==> config.mk <==
export PLATFORM = ihp-sg13g2
export DESIGN_NAME = mux2_rr_arb
export DESIGN_NICKNAME = d
export VERILOG_FILES = /design/src/rtl/mux2_arb_pkg.sv /design/src/rtl/mux2_w.sv /design/src/rtl/mux2_rr_arb.sv
export SDC_FILE = /design/constraint.sdc
export NUM_CORES = 1
export LEC_CHECK = 0
export BUFFER_PORTS_ARGS = -buffer_cell sg13g2_buf_2
export CELL_PAD_IN_SITES_DETAIL_PLACEMENT = 1
export CELL_PAD_IN_SITES_GLOBAL_PLACEMENT = 1
export CORE_AREA = 30 30 93 96
export CTS_CLUSTER_DIAMETER = 200
export DETAILED_ROUTE_END_ITERATION = 12
export DIE_AREA = 0 0 123 126
export GPL_ROUTABILITY_DRIVEN = 0
export PLACE_DENSITY_LB_ADDON = 0.1
export SYNTH_ARGS = -nofsm -noshare
export SYNTH_HDL_FRONTEND = slang
export SYNTH_SLANG_ARGS = --single-unit
==> constraint.sdc <==
create_clock -name clk -period 1.6 [get_ports clk]
set_clock_uncertainty 0.15 [all_clocks]
set_input_delay 0.08 -clock clk [delete_from_list [all_inputs] [get_ports clk]]
set_output_delay 0.08 -clock clk [all_outputs]
set_load 0.01 [all_outputs]
==> src/rtl/mux2_arb_pkg.sv <==
// Shared types and constants for the two-requester mux arbiter.
package mux2_arb_pkg;

  typedef enum logic {
    EMPTY = 1'b0,
    FULL  = 1'b1
  } st_t;

  // Reset value of the last-granted index, so requester 0 wins the first tie.
  localparam logic LAST_RST = 1'b1;

endpackage

==> src/rtl/mux2_w.sv <==
// WIDTH-wide combinational 2:1 mux; S = 0 selects w0, S = 1 selects w1.
module mux2_w #(
  parameter int WIDTH = 8
) (
  input  logic [WIDTH-1:0] w0,
  input  logic [WIDTH-1:0] w1,
  input  logic             S,
  output logic [WIDTH-1:0] f
);

  assign f = S ? w1 : w0;

endmodule

==> src/rtl/mux2_rr_arb.sv <==
// Two-requester arbiter driving a shared 2:1 mux into a valid/ready holding register.
// Define MUX2_ARB_FIXED_PRIO_EN for fixed priority (requester 0 wins ties); default is round-robin.
module mux2_rr_arb
  import mux2_arb_pkg::*;
#(
  parameter int WIDTH = 8
) (
  input  logic             clk,
  input  logic             rst,
  input  logic             req0,
  input  logic             req1,
  input  logic [WIDTH-1:0] w0,
  input  logic [WIDTH-1:0] w1,
  output logic             gnt0,
  output logic             gnt1,
  output logic             S,
  output logic             out_valid,
  input  logic             out_ready,
  output logic [WIDTH-1:0] out_data,
  output logic             out_src
);

  st_t             st;
  st_t             st_nxt;
  logic            load;
  logic            winner;
  logic            s_q;
  logic [WIDTH-1:0] mux_f;
`ifndef MUX2_ARB_FIXED_PRIO_EN
  logic            last;
`endif

  mux2_w #(.WIDTH(WIDTH)) u_mux (
    .w0 (w0),
    .w1 (w1),
    .S  (S),
    .f  (mux_f)
  );

  assign out_valid = (st == FULL);

  // Select holds its registered value unless a word is being captured, so it never toggles when idle.
  always_comb begin
    st_nxt = st;
    load   = 1'b0;
    winner = 1'b0;
    S      = s_q;
    gnt0   = 1'b0;
    gnt1   = 1'b0;
    if (rst) begin
      S = 1'b0;
    end else begin
      load = (req0 | req1) & ((st == EMPTY) | out_ready);
`ifdef MUX2_ARB_FIXED_PRIO_EN
      winner = ~req0;
`else
      winner = (req0 & req1) ? ~last : req1;
`endif
      if (load) begin
        S      = winner;
        gnt0   = ~winner;
        gnt1   = winner;
        st_nxt = FULL;
      end else if ((st == FULL) && out_ready) begin
        st_nxt = EMPTY;
      end
    end
  end

  always_ff @(posedge clk) begin
    if (rst) begin
      st       <= EMPTY;
      out_data <= '0;
      out_src  <= 1'b0;
      s_q      <= 1'b0;
`ifndef MUX2_ARB_FIXED_PRIO_EN
      last     <= LAST_RST;
`endif
    end else begin
      st <= st_nxt;
      if (load) begin
        out_data <= mux_f;
        out_src  <= S;
        s_q      <= S;
`ifndef MUX2_ARB_FIXED_PRIO_EN
        last     <= S;
`endif
      end
    end
  end

endmodule
==> results.cfg, run 1 <==
[logic_synthesis]
synthDistinctLibCells = 22
synth_area_um2 = 1240
ys_seq_elements = 11
synth_top_area_share_pct = 43.5
syn_area_per_cell_um2 = 14.4
syn_inst = 86
synth_largest_area_cell = dfrbpq_1
yosysWarnings = 1
synthFlopType = dfrbpq_1
netlist_top_cells_area = dfrbpq_1 (44%), a21oi_1 (8.1%), nand4_1 (7.9%)
yosysSeqAreaShare_pct = 43.5

[clocking]
root_buffer = buf_2
clk_pin_slew_ps = 70
htreeDepth = 1
postCtsSetupBuffers = 0
cts_num_sinks = 11
clk_latency_ps = 170
cts.path.max_buffers = 2
cts_tree = built
cts_made_buffers = 3

[grt]
grt_pass1_vias = 866
grt_max_degree = 9
antenna_found_initial = 0
overflow = 0
grt_pass1_wl_mm = 5.60
grt_usage_pct = 3.31

[critical_path]
critPathBufInv = 6
cp_cell_sequence = dlygate4sd3_1, buf_2, inv_2, nand4_1, inv_2, buf_1, buf_2
critical_path.max_stage_delay_ps = 360
critPathMaxFanout = 8
cp_slowest_cell = dlygate4sd3_1
crit_family = buffers and inverters
crit_arrival_ps = 1100
crit_type = input port to output pin
start_kind = input port
required_ps = 1370
end_kind = output pin

[layout]
nets = 164
layout-drive-gt1-share_pct = 28.9
antenna_cells = 0
layout_common_cells = buf_2 (36), a21oi_1 (11), dfrbpq_1 (11), tiehi (11), buf_1 (11)
syn_to_final_growth_pct = 39.9
final_common_cell = buf_2

[power]
ir_drop_mv = 1.31
power-per-cell-area_nw_per_um2 = 356
leakage_nw = 135
switching_share_pct = 21.3
clkPwrFrac_pct = 16.8
power_frac_comb_pct = 18.3
p_int_w = 0.000485
switching_power_w = 0.000131
total_power_w = 0.000617
power_frac_seq_pct = 64.9

[status]
status = complete, no violations

[die]
taps = 0
ios = 34
die_width_um = 123
coreArea_um2 = 4010
die_h_um = 126
row_count = 17
initial_utilization_pct = 30.9
die-area_um2 = 15500

[placed_design]
dp_hpwl_mm = 3.19
port_buffers = 33

[sta]
fmax_ghz = 0.750
timing.final.crit_share_pct = 83.4
rsz0062_at_grt = no
setup-violations-final = 0
hold_violations = 0
min_period_ps = 1330
tightest_slew_ps = 197
tns_ps = 0
slew_headroom_pct = 92.2
maxSlewViolCount = 0
timing.hold.ws_ps = 16.3
drv_fanout = 0

[detailed_routing]
post_drt_wl_per_cell_um = 26.7
wl_mm = 3.79
ant_nets = 0
via_per_inst = 5.35
drt_first_pass_iters = 5
drc = 0
initialDrtViolationCount = 41
vias = 760

[flow_run]
maxCapViolCount = 0

[hold_path]
hp-class = input port to flop
[kinds of logic after synthesis]
logic type	Yosys count	synth area share, %
AOI/OAI and AO/OA	22	16.9
buffers and inverters	17	10.6
and+or+nand+nor	35	28.4
DFF	11	43.5
other	1	0.587
[registers in the layout, summed over array words and instances, names as in the netlist]
signal     cells
out_data       8
s_q            1
last           1
out_valid      1
[metrics by stage]
step / instance area, um^2 / utilization [%] / setup WS, ps / std cells
final: 1730 / 43.2 / 266 / 142
after global routing: 1730 / 43.2 / 195 / 142
after CTS: 1730 / 43.2 / 257 / 142
after detailed placement: 1620 / 40.3 / 366 / 133
after global placement: 1620 / 40.3 / 412 / 133
after floorplan: 1310 / - / 660 / 96
[cells in the mapped netlist (2+ instances only)]
cell and n:
nand2_1 3, nor3_1 8, inv_2 2, dfrbpq_1 11, buf_1 3, o21ai_1 9, nor4_1 8, buf_2 3
nand4_1 9, inv_1 8, a21oi_1 11
[worst paths after layout]
path                            depth (start not counted)         from  slack (ps)           to
worst min register to register                          2  out_data[5]         200  out_data[5]
worst min-delay path                                    3        w0[6]          20  out_data[6]
worst max-delay path                                    7          rst         270         gnt1
worst max register to register                          6    out_valid         330  out_data[0]
[layout make-up]
cell class / count / area (um^2)
Clock buffer: 3 / 27.2
Multi-Input combinational cell: 57 / 561
Tie cell: 11 / 79.8
Inverter: 10 / 58.1
Sequential cell: 11 / 539
Fill cell: 312 / 2280
Clock inverter: 1 / 5.44
Timing Repair Buffer: 49 / 461
[what timing repair did]
action,4_1_cts,5_1_grt
hold buffers,5,0
hold endpoints to repair,4,0
resized for setup,0,0
[layer usage]
metal,vias up,routed length (um),track usage (%)
Metal2,336,2120,8.54
Metal1,419,-,-
Metal5,-,0,0
Metal4,0,25,0
Metal3,5,1640,5.11
[power groups by stage]
stage | combinational, W | clock (W) | sequential (W)
floorplan | 0.0000501 | 0 | 0.000411
global placement | 0.000106 | 0 | 0.000407
detailed placement | 0.000107 | 0 | 0.000408
CTS | 0.000115 | 0.000112 | 0.000400
global route | 0.000126 | 0.000124 | 0.000401
finish | 0.000113 | 0.000104 | 0.000401
[worst register-to-register path, stage delays in order (launching register included)]
cell	delay (ps)
dfrbpq_1	210
nand2b_2	50
buf_1	160
a21o_1	160
buf_1	170
a21oi_1	130
nor3_1	110
Note: power is estimated with default switching activity, not from simulation.
==> run 2: changes to the inputs <==
--- a/config.mk
+++ b/config.mk
@@ -8,10 +8,10 @@
 export BUFFER_PORTS_ARGS = -buffer_cell sg13g2_buf_2
 export CELL_PAD_IN_SITES_DETAIL_PLACEMENT = 1
 export CELL_PAD_IN_SITES_GLOBAL_PLACEMENT = 1
-export CORE_AREA = 30 30 93 96
+export CORE_MARGIN = 30
+export CORE_UTILIZATION = 32
 export CTS_CLUSTER_DIAMETER = 200
 export DETAILED_ROUTE_END_ITERATION = 12
-export DIE_AREA = 0 0 123 126
 export GPL_ROUTABILITY_DRIVEN = 0
 export PLACE_DENSITY_LB_ADDON = 0.1
 export SYNTH_ARGS = -nofsm -noshare
==> constraint.sdc (replaced) <==
create_clock -name clk -period 1.2 [get_ports clk]
set_clock_uncertainty 0.15 [all_clocks]
set_input_delay 0.06 -clock clk [delete_from_list [all_inputs] [get_ports clk]]
set_output_delay 0.06 -clock clk [all_outputs]
set_load 0.01 [all_outputs]
==> results.cfg, run 2 (synthesized netlist as in run 1, its figures left out) <==
[status]
status = complete, no violations

[detailed_routing]
vias = 800
route.metal3.wl_mm = 1.60
wl_mm = 4.00
ant_nets = 0
initialDrtViolationCount = 30
drt_first_pass_iters = 4
dr.max_layer_used = Metal4
drc = 0
via_per_inst = 5.23
post_drt_wl_per_cell_um = 26.2
metal2_length_mm = 2.37
wl_metal4_um = 25

[power]
leakage_nw = 111
switching_power_w = 0.000181
power_frac_seq_pct = 63.3
p_int_w = 0.000664
clkPwrFrac_pct = 16.7
switching_share_pct = 21.4
ir_drop_mv = 2.70
power_frac_comb_pct = 20.0
power-per-cell-area_nw_per_um2 = 449

[sta]
tightest_slew_ps = 200
fmax_ghz = 0.879
setup-violations-final = 0
maxSlewViolCount = 0
hold_violations = 0
min_period_ps = 1140
timing.final.crit_share_pct = 94.8
slew_headroom_pct = 92.0
tns_ps = 0
worst_slack_ps = 62.5
drv_fanout = 0

[critical_path]
critPathMaxFanout = 5
required_ps = 990
start_kind = flop
crit_arrival_ps = 930
end_kind = output pin
crit_type = flop to output pin

[layout]
nets = 175
syn_to_final_growth_pct = 52.2
multi_input_area_um2 = 561
layout-drive-gt1-share_pct = 31.4
largest_reg_flops = 8
final_common_cell = buf_2
fin_area_um2 = 1880
layout_common_cells = buf_2 (41), a21oi_1 (11), tiehi (11), buf_1 (11)
top_register = out_data
sequential_cell_area_um2 = 541
antenna_cells = 0
nFillCells = 288
final_cells = 153

[placed_design]
port_buffers = 33
dp.cells = 136
dp_hpwl_mm = 3.18
placed_cell_area_um2 = 1640
post-place-ws_ps = 86.3

[die]
taps = 0
coreArea_um2 = 3740
initial_utilization_pct = 33.0
ios = 34
die_h_um = 122
die_width_um = 122
row_count = 16
die-area_um2 = 14900

[clocking]
htreeDepth = 1
cts_tree = built
clk_pin_slew_ps = 80
cts_made_buffers = 3
cts.path.max_buffers = 2
root_buffer = buf_2
cts_num_sinks = 11
clk_latency_ps = 180

[grt]
grt_pass1_vias = 877
grt_pass1_wl_mm = 5.86
grt_usage_pct = 3.76
overflow = 0
grt_max_degree = 9
antenna_found_initial = 0

[hold_path]
hp-class = input port to flop

[flow_run]
maxCapViolCount = 0
## run 2: changes by cell type in the layout (fill, tap and decap cells not counted)
cell / delta
buf_2: +5
dfrbpq_2: +1
buf_8: +1
dlygate4sd3_1: +5
dfrbpq_1: -1
## run 2: power by group through the flow
stage	sequential, W	clock (W)	combinational, W
after floorplan	0.000548	0	0.0000667
after CTS	0.000533	0.000153	0.000166
final	0.000535	0.000141	0.000169
after global routing	0.000536	0.000163	0.000188
after global placement	0.000543	0	0.000141
after detailed placement	0.000544	0	0.000144
## run 2: worst paths after layout
path / endpoint / cells after the start / start / slack [ps]
worst max-delay path: gnt0 / 6 / out_valid / 60
worst min-delay path: out_data[4] / 3 / w0[4] / 0.5
worst max register to register: out_data[4] / 7 / out_valid / 70
worst min register to register: out_data[7] / 2 / out_data[7] / 200
## run 2: area by class of cell
class | instances | share of cell area, %
clock buffer | 3 | 1.45
sequential | 11 | 28.7
clock inverter | 1 | 0.289
timing repair buffer | 60 | 32.5
inverter | 10 | 3.08
tie | 11 | 4.24
multi-input combinational | 57 | 29.8
## run 2: layer usage
layer   vias to the layer above  track usage (%)
Metal5                        -                0
Metal4                        0                0
Metal3                        9             5.59
Metal2                      351             9.95
Metal1                      440                -
## run 2: timing repair
| action | CTS | global route |
|---|---|---|
| hold buffers | 10 | 0 |
| resized for setup | 2 | 4 |
| endpoints found under the setup margin | 2 | 8 |
| pin swaps | 1 | 1 |
| endpoints found under the hold margin | 9 | 0 |
| setup buffers | 1 | 3 |
## run 2: worst max-delay path, cell delays in order, from the launching register on
cell	delay, ps
dfrbpq_1	200
nand2b_2	60
buf_2	110
nand3_1	110
buf_2	110
a21oi_1	60
buf_2	90
## run 2: per-stage QoR
step                utilization, %  hold slack (ps)  power (W)
global placement              43.8             51.5   0.000684
floorplan                        -            -37.3   0.000615
detailed placement            43.8             59.4   0.000688
global route                  50.3             2.52   0.000887
finish                        50.3            0.471   0.000845
CTS                           49.3             2.24   0.000852
==> run 3: changes to the inputs <==
--- a/config.mk
+++ b/config.mk
@@ -8,12 +8,13 @@
 export BUFFER_PORTS_ARGS = -buffer_cell sg13g2_buf_2
 export CELL_PAD_IN_SITES_DETAIL_PLACEMENT = 1
 export CELL_PAD_IN_SITES_GLOBAL_PLACEMENT = 1
-export CORE_MARGIN = 30
-export CORE_UTILIZATION = 32
+export CORE_AREA = 30 30 93 96
 export CTS_CLUSTER_DIAMETER = 200
 export DETAILED_ROUTE_END_ITERATION = 12
+export DIE_AREA = 0 0 123 126
 export GPL_ROUTABILITY_DRIVEN = 0
 export PLACE_DENSITY_LB_ADDON = 0.1
 export SYNTH_ARGS = -nofsm -noshare
 export SYNTH_HDL_FRONTEND = slang
+export SYNTH_HIERARCHICAL = 1
 export SYNTH_SLANG_ARGS = --single-unit
==> results.cfg, run 3 <==
[sta]
timing.final.crit_share_pct = 99.7
fmax_ghz = 0.836
setup-violations-final = 0
min_period_ps = 1200
rsz0062_at_grt = yes
worst_slack_ps = 3.43
slew_headroom_pct = 90.1
tightest_slew_ps = 248
hold_violations = 0
drv_fanout = 0
timing.hold.ws_ps = 25.1
maxSlewViolCount = 0

[critical_path]
crit_top_cell = mux2_1
end_kind = flop
crit_family = simple AND/OR/NAND/NOR gates
crit_type = flop to flop
critical_path.max_stage_delay_ps = 200
start_kind = flop
critPathBufInv = 1
required_ps = 1100
cp_cell_sequence = nand2b_2, and3_1, or2_2, buf_8, mux2_1, nor2b_1, mux2_1
crit_arrival_ps = 1100
critPathMaxFanout = 6
cp_slowest_cell = dfrbpq_2

[clocking]
cts_num_sinks = 11
root_buffer = buf_2
clk_pin_slew_ps = 70
htreeDepth = 1
cts_tree = built
cts.path.max_buffers = 2
cts_made_buffers = 3
clk_latency_ps = 160

[die]
ios = 34
initial_utilization_pct = 30.3
taps = 0
die-area_um2 = 15500
die_h_um = 126
row_count = 17
die_width_um = 123
coreArea_um2 = 4010

[logic_synthesis]
synth-simple-area-share_pct = 20.2
synth-xor-area-share_pct = 0
synth-compound-area-share_pct = 5.08
synthTopCellsByCount = mux2_1 (16), nor2b_1 (16), dfrbpq_1 (11)
synth_comb_area_leader = multiplexers
synthMuxAreaShare_pct = 23.9
syn_area_per_cell_um2 = 18.4
synth_top_area_share_pct = 44.4
synth_area_um2 = 1210
synth_largest_area_cell = dfrbpq_1
yosysWarnings = 4
yosysSeqAreaShare_pct = 44.4
syn_inst = 66
netlist_top_cells_area = dfrbpq_1 (44%), mux2_1 (24%), nor2b_1 (12%)
ys_seq_elements = 11
synthDistinctLibCells = 17
synthFlopType = dfrbpq_1

[detailed_routing]
post_drt_wl_per_cell_um = 24.6
wl_mm = 3.08
drc = 0
vias = 557
drt_first_pass_iters = 4
initialDrtViolationCount = 23
ant_nets = 0
via_per_inst = 4.46

[placed_design]
port_buffers = 33
post-place-ws_ps = -2.77
dp_hpwl_mm = 2.54
placed_cell_area_um2 = 1620

[power]
power-per-cell-area_nw_per_um2 = 489
ir_drop_mv = 3.42
total_power_w = 0.000850
leakage_nw = 139

[grt]
grt_usage_pct = 2.73
antenna_found_initial = 0
grt_pass1_vias = 651
top_usage_layer = Metal2
overflow = 0
metal4_usage_pct = 0
grt_max_degree = 9
metal3_usage_pct = 4.16
metal2_usage_pct = 7.11
grt_pass1_wl_mm = 4.49

[flow_run]
maxCapViolCount = 0

[layout]
nets = 147
largest_reg_flops = 8
syn_to_final_growth_pct = 43.3
fin_area_um2 = 1740
layout_common_cells = buf_2 (37), mux2_1 (16), nor2b_1 (13), tiehi (11), buf_1 (10)
antenna_cells = 0
finalCoreUtilization_pct = 43.4
final_common_cell = buf_2
layout-drive-gt1-share_pct = 38.4
nFillCells = 301
top_register = out_data

[hold_path]
hp-class = input port to flop

[status]
status = complete, no violations
[run 3: metrics by stage]
stage | std cells | setup TNS (ps)
2_1_floorplan | 76 | -488
3_3_place_gp | 116 | -56.3
3_5_place_dp | 116 | -3.73
4_1_cts | 124 | -143
5_1_grt | 125 | -474
6_report | 125 | 0
[run 3: timing repair]
| item | 4_1_cts | 5_1_grt |
|---|---|---|
| hold endpoints to repair | 2 | 0 |
| pin swaps | 0 | 2 |
| setup buffers | 1 | 1 |
| gates cloned | 0 | 0 |
| resized for setup | 1 | 5 |
| setup endpoints to repair | 8 | 8 |
| hold buffers | 3 | 0 |
[run 3: worst paths after layout]
path                                  start           to  slack [ps]  depth (start not counted)
worst max-delay path              out_valid  out_data[0]           3                          7
worst max register to register    out_valid  out_data[0]           3                          7
worst min-delay path                   req0         last          30                          3
worst min register to register  out_data[2]  out_data[2]         240                          2
[run 3: worst min-delay path: stages]
cell     delay [ps]
buf_2            80
and2_1          100
a22oi_1          60
[run 3: layout make-up]
| class | count | area [um^2] | share of cell area, % |
|---|---|---|---|
| clock inverters | 1 | 5.44 | 0.313 |
| repair buffers | 48 | 454 | 26.1 |
| clock buffers | 3 | 27.2 | 1.56 |
| flip-flops and latches | 11 | 543 | 31.2 |
| multi-input cells | 49 | 621 | 35.7 |
| tie cells | 11 | 79.8 | 4.59 |
| inverters | 2 | 10.9 | 0.626 |
[run 3: cell families (layout without fill, tap and decap cells)]
family	Yosys count	in the layout
and+or+nand+nor	27	27
muxes	16	16
DFF	11	11
AOI/OAI and AO/OA	6	6
buffers and inverters	5	54
other	1	11
[run 3: power by group]
part	internal, W	switching (W)
Sequential	0.000528	0.00000801
Combinational	0.000115	0.0000689
Clock	0.0000526	0.0000777
[run 3: routing by layer]
metal	routed length, um	vias to the layer above
Metal4	12	0
Metal1	-	334
Metal3	1240	4
Metal2	1830	219
Metal5	0	-
